<file path="src/rtl/kch_pkg.sv">
// Purpose : shared types and constants for the known-cluster-head (KCH) table controller.
// Latency : n/a (types and constants only).
// Backpressure: n/a.
package kch_pkg;

   // Default field width of a table record.
   localparam int KCH_W = 16;

   // ID 0 is reserved to mean "no cluster head".
   localparam int CH_ID_NONE = 0;

   // Hop count reported when no cluster head is known.
   localparam logic [KCH_W-1:0] HOPS_INF = '1;

   typedef enum logic [2:0] {
      ST_IDLE,
      ST_SEARCH,
      ST_WRITE,
      ST_SCAN,
      ST_DONE
   } kch_state_t;

   // Field order {id, hops, qvalue} is also the packing kch_better expects.
   typedef struct packed {
      logic [KCH_W-1:0] id;
      logic [KCH_W-1:0] hops;
      logic [KCH_W-1:0] qvalue;
   } ch_entry_t;

endpackage

</file>
<file path="src/rtl/kch_better.sv">
// Purpose : election ordering, true when entry a is a better cluster head than entry b.
// Latency : combinational.
// Backpressure: none.
// Ports   : a, b - packed {id, hops, qvalue}, W bits per field; a_beats_b - ordering result.
module kch_better #(
   parameter int W = 16
) (
   input  logic [3*W-1:0] a,
   input  logic [3*W-1:0] b,
   output logic           a_beats_b
);

   logic [W-1:0] a_id, a_hops, a_q;
   logic [W-1:0] b_id, b_hops, b_q;

   assign {a_id, a_hops, a_q} = a;
   assign {b_id, b_hops, b_q} = b;

   // Fewer hops wins; then higher Q; then lower ID so the result is deterministic.
   always_comb begin
      a_beats_b = 1'b0;
      if (a_hops < b_hops) begin
         a_beats_b = 1'b1;
      end else if (a_hops == b_hops) begin
         if (a_q > b_q) begin
            a_beats_b = 1'b1;
         end else if (a_q == b_q) begin
            a_beats_b = (a_id < b_id);
         end
      end
   end

endmodule

</file>
<file path="src/rtl/kch_sched.sv">
// Purpose : KCH table controller: dedup/update/append of incoming records, best-CH election on request.
// Latency : record visible at T+k+2 (k = entries searched); election sel_done at T+ch_count+1.
// Backpressure: rec_ready low outside IDLE, during HB_reset and while sel_start is asserted.
// Ports   : clk/nrst (sync, active-low); HB_reset clears the table and aborts any operation;
//           rec_valid/rec_ready + rec_id/rec_hops/rec_qvalue record input;
//           sel_start/sel_busy/sel_done election control; chosenCH/hopsfromCH/chosenQ/no_ch result;
//           ch_count/table_full occupancy; drop_cnt (only when KCH_DROP_CNT_EN is defined).
module kch_sched
   import kch_pkg::*;
#(
   parameter int WORD_WIDTH = 16,
   parameter int NUM_CH     = 16,
   localparam int IDX_W     = $clog2(NUM_CH)
) (
   input  logic                  clk,
   input  logic                  nrst,
   input  logic                  HB_reset,
   input  logic                  rec_valid,
   output logic                  rec_ready,
   input  logic [WORD_WIDTH-1:0] rec_id,
   input  logic [WORD_WIDTH-1:0] rec_hops,
   input  logic [WORD_WIDTH-1:0] rec_qvalue,
   input  logic                  sel_start,
   output logic                  sel_busy,
   output logic                  sel_done,
   output logic [WORD_WIDTH-1:0] chosenCH,
   output logic [WORD_WIDTH-1:0] hopsfromCH,
   output logic [WORD_WIDTH-1:0] chosenQ,
   output logic                  no_ch,
`ifdef KCH_DROP_CNT_EN
   output logic [7:0]            drop_cnt,
`endif
   output logic [IDX_W:0]        ch_count,
   output logic                  table_full
);

   typedef struct packed {
      logic [WORD_WIDTH-1:0] id;
      logic [WORD_WIDTH-1:0] hops;
      logic [WORD_WIDTH-1:0] qvalue;
   } entry_t;

   entry_t           tbl [NUM_CH];
   kch_state_t       state;
   logic [IDX_W-1:0] idx;
   logic [IDX_W-1:0] wr_idx;
   logic             append;
   entry_t           lat;
   entry_t           best;
   entry_t           cand;
   entry_t           scan_best;
   logic             cand_wins;
   logic             last_idx;
   logic             accept;
   logic             id_zero;

   assign cand       = tbl[idx];
   assign last_idx   = ({1'b0, idx} == (ch_count - 1'b1));
   assign rec_ready  = (state == ST_IDLE) && !HB_reset && !sel_start;
   assign sel_busy   = (state != ST_IDLE);
   assign table_full = (ch_count == (IDX_W+1)'(NUM_CH));
   assign accept     = rec_valid && rec_ready;
   assign id_zero    = (rec_id == WORD_WIDTH'(CH_ID_NONE));

   kch_better #(.W(WORD_WIDTH)) u_better (
      .a         (cand),
      .b         (best),
      .a_beats_b (cand_wins)
   );

   // Entry 0 seeds the running best; later entries replace it only when strictly better.
   assign scan_best = ((idx == '0) || cand_wins) ? cand : best;

   always_ff @(posedge clk) begin
      if (!nrst) begin
         state      <= ST_IDLE;
         ch_count   <= '0;
         idx        <= '0;
         wr_idx     <= '0;
         append     <= 1'b0;
         lat        <= '0;
         best       <= '0;
         chosenCH   <= WORD_WIDTH'(CH_ID_NONE);
         hopsfromCH <= '1;
         chosenQ    <= '0;
         no_ch      <= 1'b1;
         sel_done   <= 1'b0;
      end else if (HB_reset) begin
         // Election results are deliberately left holding their last values.
         state    <= ST_IDLE;
         ch_count <= '0;
         idx      <= '0;
         sel_done <= 1'b0;
      end else begin
         sel_done <= 1'b0;
         case (state)
            ST_IDLE: begin
               if (sel_start) begin
                  idx <= '0;
                  if (ch_count == '0) begin
                     chosenCH   <= WORD_WIDTH'(CH_ID_NONE);
                     hopsfromCH <= '1;
                     chosenQ    <= '0;
                     no_ch      <= 1'b1;
                     sel_done   <= 1'b1;
                     state      <= ST_DONE;
                  end else begin
                     state <= ST_SCAN;
                  end
               end else if (accept && !id_zero) begin
                  lat <= '{id: rec_id, hops: rec_hops, qvalue: rec_qvalue};
                  idx <= '0;
                  if (ch_count == '0) begin
                     wr_idx <= '0;
                     append <= 1'b1;
                     state  <= ST_WRITE;
                  end else begin
                     state <= ST_SEARCH;
                  end
               end
            end
            ST_SEARCH: begin
               if (cand.id == lat.id) begin
                  wr_idx <= idx;
                  append <= 1'b0;
                  state  <= ST_WRITE;
               end else if (last_idx) begin
                  if (table_full) begin
                     state <= ST_IDLE;
                  end else begin
                     // Not full, so ch_count fits in the index width.
                     wr_idx <= ch_count[IDX_W-1:0];
                     append <= 1'b1;
                     state  <= ST_WRITE;
                  end
               end else begin
                  idx <= idx + 1'b1;
               end
            end
            ST_WRITE: begin
               if (append) begin
                  ch_count <= ch_count + 1'b1;
               end
               state <= ST_IDLE;
            end
            ST_SCAN: begin
               best <= scan_best;
               if (last_idx) begin
                  // Results are registered together with sel_done so they are valid on the pulse.
                  chosenCH   <= scan_best.id;
                  hopsfromCH <= scan_best.hops;
                  chosenQ    <= scan_best.qvalue;
                  no_ch      <= 1'b0;
                  sel_done   <= 1'b1;
                  state      <= ST_DONE;
               end else begin
                  idx <= idx + 1'b1;
               end
            end
            ST_DONE: begin
               state <= ST_IDLE;
            end
            default: begin
               state <= ST_IDLE;
            end
         endcase
      end
   end

   // Storage is not reset; only entries below ch_count are ever considered valid.
   always_ff @(posedge clk) begin
      if (nrst && !HB_reset && (state == ST_WRITE)) begin
         tbl[wr_idx] <= lat;
      end
   end

`ifdef KCH_DROP_CNT_EN
   logic drop_evt;

   assign drop_evt = (accept && id_zero) ||
                     ((state == ST_SEARCH) && (cand.id != lat.id) && last_idx && table_full);

   always_ff @(posedge clk) begin
      if (!nrst || HB_reset) begin
         drop_cnt <= '0;
      end else if (drop_evt && (drop_cnt != 8'hFF)) begin
         drop_cnt <= drop_cnt + 1'b1;
      end
   end
`endif

endmodule

</file>
<file path="config.mk">
export PLATFORM = ihp-sg13g2
export DESIGN_NAME = kch_sched
export DESIGN_NICKNAME = d
export VERILOG_FILES = /design/src/rtl/kch_pkg.sv /design/src/rtl/kch_better.sv /design/src/rtl/kch_sched.sv
export SDC_FILE = /design/constraint.sdc
export NUM_CORES = 1
export LEC_CHECK = 0
export BUFFER_PORTS_ARGS = -buffer_cell sg13g2_buf_2
export CAP_MARGIN = 20
export CELL_PAD_IN_SITES_DETAIL_PLACEMENT = 0
export CELL_PAD_IN_SITES_GLOBAL_PLACEMENT = 1
export CORE_UTILIZATION = 53
export DETAILED_ROUTE_END_ITERATION = 8
export PLACE_DENSITY = 0.85
export SYNTH_ARGS = -nofsm -noshare
export SYNTH_HDL_FRONTEND = slang
export SYNTH_SLANG_ARGS = --single-unit
export TNS_END_PERCENT = 20
</file>
<file path="constraint.sdc">
create_clock -name clk -period 3 [get_ports clk]
set_input_delay 0.6 -clock clk [delete_from_list [all_inputs] [get_ports clk]]
set_output_delay 0.6 -clock clk [all_outputs]
set_load 0.01 [all_outputs]
</file>
==> reports/results.ini, run 1 <==
[global_route]
grt_pass1_vias = 30010
grt_pass1_wl_mm = 238.8
grt_util_all_layers_pct = 11.28
overflow = 0
grt_max_degree = 17
antenna_found_initial = 1

[clock_tree]
cts_buffers = 166
cts_tree = done
cts.sinks = 935
path_clk_slew_ps = 20
clockRootBuffer = buf_16
postCtsHoldBufs = 0
clk_latency_ps = 410
clockBufferDepth = 4
htreeDepth = 5

[detailed_routing]
drtAntennaViolNets = 0
viasPerCell = 5.985
dr.first_iter.drc_count = 1328
via_count = 28250
drc = 0
first_pass_iters = 5
wire_per_inst_um = 34.74
drt_wl_total_mm = 163.9

[die]
dieArea_um2 = 185300
ios = 111
tapCellCount = 0
die_y_um = 430.4
core_area_um2 = 155300
fp-row-count = 104
start_util_pct = 53.36
die_width_um = 430.4

[yosys]
yosys_warnings = 1
synth_most_common_cell = mux2_1
synth_seq_cells = 935
ys_types = 37
ys.flop_type = dfrbpq_1
synth.top_cell.area_share_pct = 55.27
netlist_area_um2 = 82870
synth_common_cells = mux2_1 (947), dfrbpq_1 (935), buf_1 (286)
seq_area_frac_synth_pct = 55.27
netlist_top_cells_area = dfrbpq_1 (55%), mux2_1 (21%), mux4_1 (9.2%), buf_1 (2.5%), nand2_1 (1.6%)
yosysTopAreaCell = dfrbpq_1
avgSynthCellArea_um2 = 24.74
syn_inst = 3350

[power_and_ir_drop]
swShare_pct = 14.92
p_leak_nw = 4206
p_switching_w = 0.004534
p_per_area_nw_per_um2 = 305.4
power_frac_seq_pct = 55.8
ir_drop_uv = 6079
power_frac_clock_pct = 41.3
power.total_w = 0.03040
cell_internal_pwr_w = 0.02586
p_comb_share_pct = 2.8

[critical_path]
cp_num_buf_inv = 23
crit_required_ps = 3280
critPathMostFrequentCell = buf_1
crit_fanout = 8
arrival_ps = 3130
max_stage_delay_ps = 240
cp-end-kind = register
crit_path_top_delay_cell = mux4_1
criticalPathCategory = register to register
start_kind = register
cp_top_family = buffers and inverters

[layout]
insertedDiodeCount = 0
finalInstanceArea_um2 = 99540
multi_input_area_um2 = 32320
area_growth_pct = 20.12
regArea_um2 = 45810
drive_above_1_share_pct = 10.57
fin_nets = 4762
fillCellCount = 6999

[timing]
tightestPinTransition_ps = 500.4
setup_slack_ps = 144.3
fanout_violations = 1
setup_viol = 0
drv_slew = 0
skew_ps = 16.72
relSlewSlack_pct = 80.04
hold_viol = 0
timing.final.crit_share_pct = 95.19
fin_hold_ws_ps = 297.1
max_freq_mhz = 350.2
period_needed_ps = 2856

[worst_hold_path]
hp-class = register to register
min_from = chosenCH[8]

[run_status]
outcome = complete, but fails checks
violations = fanout limit

[run]
max_cap_viol_count = 0

[placed_design]
gp_congestion = 0.4559
dpl_worst_slack_ps = -30.94
place.port_buffers = 110
place_area_um2 = 91010
dpl.hpwl_mm = 123.3

## registers in the layout (all words and copies together), names as in the netlist, named ones only
signal / cells
idx: 4
wr_idx: 4
ch_count: 5
sel_done: 1
state: 3
lat: 48
hopsfromCH: 16
chosenQ: 16
chosenCH: 16
tbl: 768
no_ch: 1
best: 48
append: 1
## final timing paths
check | cells after the start | slack [ps] | to
hold / removal | 2 | 300 | chosenCH[8]
setup reg to reg | 28 | 140 | chosenCH[14]
setup / recovery | 28 | 140 | chosenCH[14]
hold reg to reg | 2 | 300 | chosenCH[8]
## cells in the final DEF, fill, tap and decap left out, drive strengths merged, types with 26 or more instances in the layout
cell type / count
a21oi: 79
a221oi: 31
and2: 54
buf: 819
dfrbpq: 935
inv: 78
mux2: 947
mux4: 199
nand2: 179
nand3: 70
nand4: 48
nor2: 137
nor4: 26
o21ai: 31
tiehi: 935
xnor2: 39
## power groups by stage
stage / logic (W) / registers (W) / clock network, W
detailed placement: 0.000818 / 0.0171 / 0
global placement: 0.000813 / 0.0171 / 0
CTS: 0.000823 / 0.0170 / 0.0126
global route: 0.000943 / 0.0170 / 0.0131
finish: 0.000862 / 0.0170 / 0.0126
floorplan: 0.000609 / 0.0171 / 0
## what timing repair did
action,in CTS,in global routing
gates resized for setup,3,36
hold endpoints to repair,0,0
pin swaps,0,7
setup endpoints to repair,26,92
setup buffers,2,33
## layout make-up
cell class,instances,area share [%]
Timing Repair Buffer,642,6.183
Tie cell,935,6.817
Clock buffer,177,8.066
Sequential cell,935,46.02
Clock inverter,1,0.005468
Inverter,77,0.4393
Multi-Input combinational cell,1952,32.47
## worst register-to-register path, delay by kind of cell, from the launching register on
kind,cells,stage delay (ps)
muxes,3,610
DFF,1,220
buffers and inverters,23,1820
and+or+nand+nor,2,110
## metrics by stage
stage / util, % / std cells / setup TNS, ps
final: 64.10 / 4719 / 0
after global routing: 64.10 / 4719 / -5.155
after CTS: 63.80 / 4686 / 0
after detailed placement: 58.61 / 4506 / -266.1
after global placement: 58.61 / 4506 / 0
after floorplan: - / 4284 / 0
## per-layer routing
metal | global-route usage (%) | wire, µm | up-vias
Metal5 | 0 | 0 | -
Metal4 | 0.4140 | 3961 | 0
Metal3 | 19.39 | 76600 | 465
Metal2 | 25.84 | 83360 | 13040
Metal1 | - | - | 14740
## logic make-up (layout without fill, tap and decap cells)
family / Yosys count / after routing / share of synthesized area, %
flip-flops: 935 / 935 / 55.27
XOR/XNOR: 47 / 47 / 0.8233
buffers and inverters: 462 / 897 / 5.758
other: 1 / 935 / 0.008758
multiplexers: 1146 / 1146 / 29.89
AO/OA/AOI/OAI: 162 / 162 / 2.040
AND/OR/NAND/NOR: 597 / 597 / 6.210
Note: power is estimated with default switching activity, not from simulation.
==> run 2: changes to the inputs <==
--- a/config.mk
+++ b/config.mk
@@ -5,11 +5,12 @@
 export SDC_FILE = /design/constraint.sdc
 export NUM_CORES = 1
 export LEC_CHECK = 0
+export ABC_AREA = 1
 export BUFFER_PORTS_ARGS = -buffer_cell sg13g2_buf_2
 export CAP_MARGIN = 20
 export CELL_PAD_IN_SITES_DETAIL_PLACEMENT = 0
 export CELL_PAD_IN_SITES_GLOBAL_PLACEMENT = 1
-export CORE_UTILIZATION = 53
+export CORE_UTILIZATION = 50
 export DETAILED_ROUTE_END_ITERATION = 8
 export PLACE_DENSITY = 0.85
 export SYNTH_ARGS = -nofsm -noshare
==> reports/results.ini, run 2 <==
[clock_tree]
clockBufferDepth = 4  ; unchanged
clockRootBuffer = buf_16
path_clk_slew_ps = 30  ; about the same
cts_tree = done
postCtsHoldBufs = 0  ; unchanged
cts_buffers = 166  ; unchanged
clk_latency_ps = 410  ; about the same
cts.sinks = 935  ; unchanged
htreeDepth = 5  ; unchanged

[critical_path]
crit_cells = 20  ; -29%
cp_num_buf_inv = 6  ; -74%
cp-end-kind = register
critPathCapture = wr_idx[1]
start_kind = register
max_stage_delay_ps = 270  ; +30 ps
critPathMostFrequentCell = buf_2
cp_top_family = simple AND/OR/NAND/NOR gates
crit_required_ps = 3270  ; about the same
r2r.worst_path.cells = 20  ; -29%
crit_path_top_delay_cell = dfrbpq_2
arrival_ps = 3090  ; -40 ps
path_cells = buf_2, buf_2, buf_1, o21ai_1, nand2_1, nand3b_1, nand3_1, buf_4, nand2_1, xnor2_1, nand4_1, nor4_2, nand4_1, buf_2, and2_1, o21ai_1, nand2_2, inv_4, nand2b_1, a21oi_1
timing.rr.end = wr_idx[1]
criticalPathCategory = register to register
regToRegSetupSlack_ps = 180  ; +30 ps
crit_fanout = 6  ; -2

[yosys]
syn_inst = 5393  ; +61%
yosys_warnings = 1  ; unchanged
netlist_area_um2 = 85460  ; +3.1%
synth_common_cells = nand2_1 (1,260), o21ai_1 (1,119), dfrbpq_1 (935)
ys.flop_type = dfrbpq_1
ys_types = 38  ; +2.7%
synth_seq_cells = 935  ; unchanged
yosysTopAreaCell = dfrbpq_1
synth.top_cell.area_share_pct = 53.60  ; -1.7 points
synth_most_common_cell = nand2_1
avgSynthCellArea_um2 = 15.85  ; -36%
netlist_top_cells_area = dfrbpq_1 (54%), o21ai_1 (12%), nand2_1 (11%), nand3_1 (5.2%), a21oi_1 (3.5%)
seq_area_frac_synth_pct = 53.60  ; -1.7 points

[global_route]
grt_util_all_layers_pct = 11.82  ; +0.54 points
grt_pass1_wl_mm = 283.7  ; +19%
grt_pass1_vias = 40220  ; +34%
antenna_found_initial = 0  ; -1
overflow = 0  ; unchanged
grt_max_degree = 17  ; unchanged

[layout]
insertedDiodeCount = 0  ; unchanged
largest_register_ffs = 768  ; unchanged
area_growth_pct = 19.37
regMostFlops = tbl
mostFrequentLayoutCells = nand2_1 (1,251), o21ai_1 (1,119), tiehi (935)
layout_commonest_cell = nand2_1
fin_nets = 7023  ; +47%
drive_above_1_share_pct = 8.496  ; -2.1 points
reg_top3 = tbl (768), best (48), lat (48)

[timing]
skew_ps = 10.81  ; -5.912 ps
relSlewSlack_pct = 68.51  ; -12 points
max_freq_mhz = 354.3  ; +1.2%
hold_viol = 0  ; unchanged
rsz0062_at_grt = true
setup_slack_ps = 177.8  ; +33.56 ps
fanout_violations = 1  ; unchanged
setup_viol = 0  ; unchanged
fin_hold_ws_ps = 282.5  ; -14.58 ps
drv_slew = 0  ; unchanged
tightestPinTransition_ps = 789.7  ; +289.3 ps
period_needed_ps = 2822  ; -33.56 ps
timing.final.crit_share_pct = 94.07  ; -1.1 points

[detailed_routing]
dr.first_iter.drc_count = 2196  ; +65%
wire_per_inst_um = 26.80  ; -23%
drc = 0  ; unchanged
via_count = 40320  ; +43%
drtAntennaViolNets = 0  ; unchanged
drt_wl_total_mm = 187.1  ; +14%
first_pass_iters = 5  ; unchanged
viasPerCell = 5.777  ; -3.5%

[placed_design]
gp_congestion = 0.4891  ; +7.3%
dpl_worst_slack_ps = -51.68  ; -20.74 ps
dpl.hpwl_mm = 142.6  ; +16%
place.port_buffers = 110  ; unchanged

[die]
die_width_um = 448.4  ; +4.2%
start_util_pct = 50.25  ; -3.1 points
fp-row-count = 109  ; +4.8%
die_y_um = 448.4  ; +4.2%
dieArea_um2 = 201100  ; +8.5%
tapCellCount = 0  ; unchanged
core_area_um2 = 170100  ; +9.5%
ios = 111  ; unchanged

[power_and_ir_drop]
ir_drop_uv = 23080  ; +280%
p_leak_nw = 4800  ; +14%
p_per_area_nw_per_um2 = 308.6  ; +1.0%

[run_status]
outcome = complete, but fails checks
violations = fanout limit

[worst_hold_path]
min_from = tbl[2][12]
hp-class = register to register

[run]
max_cap_viol_count = 0  ; unchanged

-- run 2: cell types whose count changed after synthesis, sizes merged, moves of 73 or more --
cell    previous run  this run
nand2b            24        97
mux4             199         0
a21oi             79       347
o21ai             31      1119
nand3             70       492
mux2             947         9
buf              385       485
inv               77       320
nand2            179      1315
-- run 2: layout make-up --
type,instances,area [µm²]
Clock inverter,1,5.443
Multi-Input combinational cell,3652,31290
Fill cell,8995,68060
Sequential cell,935,45810
Inverter,320,1784
Tie cell,935,6786
Clock buffer,177,8029
Timing Repair Buffer,960,8314
-- run 2: how the worst min path moves through the flow --
| stage | end | slack, ps | cells past startpoint |
|---|---|---|---|
| after floorplan | tbl[0][12] | 270 | 2 |
| after global placement | tbl[0][13] | 270 | 2 |
| after detailed placement | tbl[12][11] | 280 | 2 |
| after CTS | tbl[2][12] | 290 | 2 |
| after global routing | tbl[15][22] | 300 | 2 |
| final | tbl[2][12] | 280 | 2 |
-- run 2: what timing repair did --
action                     in CTS  in global routing
pin swaps                       0                 17
setup endpoints to repair       8                109
setup buffers                   2                 10
resized for setup               4                 38
-- run 2: through the flow --
step	TNS (ps)	cell area [µm²]	power (W)	utilization, %	std cells
detailed placement	-427.6	93740	0.01890	55.12	6790
global placement	-2.865	93740	0.01888	55.11	6789
global route	-30.16	102000	0.03216	59.98	6980
CTS	0	101800	0.03146	59.86	6970
floorplan	0	92240	0.01833	-	6327
finish	0	102000	0.03148	59.98	6980
-- run 2: cells by family (layout without fill, tap and decap cells) --
family                 count (synthesis)  count (layout)  share of synthesized area (%)
buffers and inverters                805            1458                          9.817
flip-flops                           935             935                          53.60
multiplexers                           9               9                         0.1911
AO/OA/AOI/OAI                       1494            1494                          16.03
other                                  1             935                       0.008492
AND/OR/NAND/NOR                     2132            2132                          20.06
XOR/XNOR                              17              17                         0.2887
-- run 2: power breakdown --
group	switching [W]	total (W)	internal (W)
Combinational	0.00112	0.00171	0.000584
Clock	0.00408	0.0127	0.00858
Sequential	0.0000479	0.0171	0.0171
-- run 2: routing by layer --
layer	track usage [%]	vias up	routed length (µm)
Metal5	0	-	134
Metal4	0.2208	14	6904
Metal3	20.24	1020	87590
Metal2	27.44	18450	92450
Metal1	-	20840	-
-- run 2: worst register-to-register path, stage delays in order, from the launching register on --
cell,delay [ps]
dfrbpq_2,270
buf_2,160
buf_2,150
buf_1,170
o21ai_1,90
nand2_1,40
nand3b_1,120
nand3_1,70
buf_4,110
nand2_1,100
xnor2_1,180
nand4_1,190
nor4_2,190
nand4_1,150
buf_2,110
and2_1,130
o21ai_1,80
nand2_2,160
inv_4,70
nand2b_1,70
a21oi_1,80
==> run 3: changes to the inputs <==
--- a/config.mk
+++ b/config.mk
@@ -15,5 +15,6 @@
 export PLACE_DENSITY = 0.85
 export SYNTH_ARGS = -nofsm -noshare
 export SYNTH_HDL_FRONTEND = slang
+export SYNTH_HIERARCHICAL = 1
 export SYNTH_SLANG_ARGS = --single-unit
 export TNS_END_PERCENT = 20
==> reports/results.ini, run 3 <==
[yosys]
syn_inst = 5443  ; +0.93%
seq_area_frac_synth_pct = 53.83  ; +0.23 points
synth_seq_cells = 935  ; unchanged
netlist_top_cells_area = dfrbpq_1 (54%), o21ai_1 (12%), nand2_1 (9.7%), nand3_1 (4.8%), a21oi_1 (3.9%)
synth_common_cells = nand2_1 (1,143), o21ai_1 (1,129), dfrbpq_1 (935)
yosys_warnings = 4  ; +3
ys.flop_type = dfrbpq_1
synth_most_common_cell = nand2_1
yosysTopAreaCell = dfrbpq_1
netlist_area_um2 = 85100  ; -0.42%
synth.top_cell.area_share_pct = 53.83  ; +0.23 points
avgSynthCellArea_um2 = 15.63  ; -1.3%
ys_types = 34  ; -11%

[critical_path]
cp_num_buf_inv = 7  ; +1
crit_path_top_delay_cell = dfrbpq_2
cp_top_family = simple AND/OR/NAND/NOR gates
timing.rr.end = chosenQ[15]
arrival_ps = 3080  ; about the same
max_stage_delay_ps = 240  ; -30 ps
crit_required_ps = 3280  ; about the same
criticalPathCategory = register to register
start_kind = register
crit_fanout = 8  ; +2
cp-end-kind = register
critPathMostFrequentCell = nand2_1
r2r.worst_path.cells = 33  ; +65%
regToRegSetupSlack_ps = 190  ; +20 ps

[clock_tree]
cts_buffers = 166  ; unchanged
clockRootBuffer = buf_16
cts.sinks = 935  ; unchanged
cts_tree = done
clockBufferDepth = 4  ; unchanged
htreeDepth = 5  ; unchanged
clk_latency_ps = 410  ; about the same
postCtsHoldBufs = 0  ; unchanged
path_clk_slew_ps = 20  ; about the same

[timing]
timing.final.crit_share_pct = 93.52  ; -0.56 points
relSlewSlack_pct = 67.49  ; -1.0 points
period_needed_ps = 2805  ; -16.69 ps
fin_hold_ws_ps = 285.3  ; +2.802 ps
max_freq_mhz = 356.4  ; +0.59%
hold_viol = 0  ; unchanged
drv_slew = 0  ; unchanged
finalSetupTns_ps = 0  ; unchanged
tightestPinTransition_ps = 815.1  ; +25.45 ps
skew_ps = 14.20  ; +3.393 ps
setup_slack_ps = 194.5  ; +16.69 ps
fanout_violations = 1  ; unchanged
setup_viol = 0  ; unchanged

[placed_design]
place_inst = 6907  ; +1.7%
gp_congestion = 0.4849  ; -0.86%
place.port_buffers = 110  ; unchanged
dpl.hpwl_mm = 146.1  ; +2.4%
dpl_worst_slack_ps = -196.8  ; -145.1 ps

[global_route]
grt_pass1_wl_mm = 287.3  ; +1.3%
antenna_found_initial = 1  ; +1
grt_pass1_vias = 40520  ; +0.75%
overflow = 0  ; unchanged
grt_max_degree = 17  ; unchanged
grt_util_all_layers_pct = 12.10  ; +0.28 points

[die]
core_area_um2 = 168100  ; -1.1%
ios = 111  ; unchanged
die_y_um = 447.6  ; -0.20%
tapCellCount = 0  ; unchanged
fp-row-count = 108  ; -0.92%
dieArea_um2 = 200300  ; -0.39%
start_util_pct = 50.62  ; +0.37 points
die_width_um = 447.6  ; -0.20%

[layout]
area_growth_pct = 22.44
multi_input_area_um2 = 31690  ; +1.3%
regMostFlops = tbl
largest_register_ffs = 768  ; unchanged
drive_above_1_share_pct = 10.52  ; +2.0 points
fillCellCount = 8729  ; -3.0%
stdcell_count = 7102  ; +1.7%
reg_top3 = tbl (768), best (48), lat (48)
regArea_um2 = 45810  ; about the same
fin_nets = 7145  ; +1.7%
mostFrequentLayoutCells = nand2_1 (1,129), o21ai_1 (1,129), tiehi (935)
insertedDiodeCount = 0  ; unchanged

[detailed_routing]
drc = 0  ; unchanged
dr.first_iter.drc_count = 2308  ; +5.1%
viasPerCell = 5.719  ; -1.0%
first_pass_iters = 5  ; unchanged
drt_wl_total_mm = 191.3  ; +2.2%
wire_per_inst_um = 26.93  ; +0.49%
drtAntennaViolNets = 0  ; unchanged
via_count = 40620  ; +0.73%

[power_and_ir_drop]
p_leak_nw = 4588  ; -4.4%
ir_drop_uv = 18140  ; -21%
p_per_area_nw_per_um2 = 300.8  ; -2.5%
power.total_w = 0.03134  ; -0.45%

[run_status]
outcome = complete, but fails checks
violations = fanout limit

[run]
max_cap_viol_count = 0  ; unchanged

[worst_hold_path]
min_from = tbl[4][12]
hp-class = register to register
min_to = tbl[4][12]
hold_depth = 2  ; unchanged

[run 3: cell types whose count changed after synthesis, sizes merged, moves of 25 or more]
cell	before	now
inv	320	402
nand3	492	450
a21oi	347	373
nand2	1315	1190
buf	485	460
nand2b	97	220
[run 3: kinds of logic (layout without fill, tap and decap cells)]
family / Yosys count / in the layout / synth area share, %
AND/OR/NAND/NOR: 2110 / 2110 / 20.46
AO/OA/AOI/OAI: 1527 / 1527 / 16.38
buffers and inverters: 862 / 1587 / 9.187
flip-flops: 935 / 935 / 53.83
other: 1 / 935 / 0.008529
XOR/XNOR: 8 / 8 / 0.1365
[run 3: power by group]
part           internal, W  switching, W  total (W)
Combinational     0.000519      0.000960    0.00148
Clock              0.00858       0.00407     0.0127
Sequential          0.0171     0.0000719     0.0172
[run 3: worst max path at each step]
stage              from        endpoint  slack (ps)  cells after the start
5_1_grt        register        best[38]         -50                     28
3_5_place_dp       nrst      tbl[5][33]        -200                      9
4_1_cts        register  hopsfromCH[12]          30                     33
3_3_place_gp       nrst      tbl[5][33]        -120                      9
6_report       register     chosenQ[15]         190                     33
2_1_floorplan  register    chosenCH[10]         340                     29
[run 3: worst register-to-register path, delay by kind of cell (launching register included)]
kind / cells / stage delay, ps
AO/OA/AOI/OAI: 2 / 140
buffers and inverters: 7 / 760
flip-flops: 1 / 240
AND/OR/NAND/NOR: 24 / 1560
[run 3: through the flow]
step,area (µm²),utilization (%)
2_1_floorplan,91880,-
3_3_place_gp,95280,56.67
3_5_place_dp,95310,56.69
4_1_cts,103400,61.47
5_1_grt,104200,61.97
6_report,104200,61.97
[run 3: what timing repair did]
item                                    CTS  global route
resized for setup                         4           123
pin swaps                                 0            35
endpoints found under the setup margin   96            99
setup buffers                             0            17
[run 3: final cells by class]
class,instances,area share [%]
inverters,402,2.226
repair buffers,1007,9.165
clock buffers,177,7.706
multi-input cells,3645,30.42
flip-flops and latches,935,43.97
tie cells,935,6.513
clock inverters,1,0.005224
[run 3: metal layers]
layer	vias to the layer above	share of wire (%)	wire (µm)	GRT usage [%]
Metal4	16	3.9	7387	0.3658
Metal2	18560	49	94560	27.84
Metal3	970	47	89170	20.80
Metal5	-	0.086	165	0
Metal1	21080	-	-	-
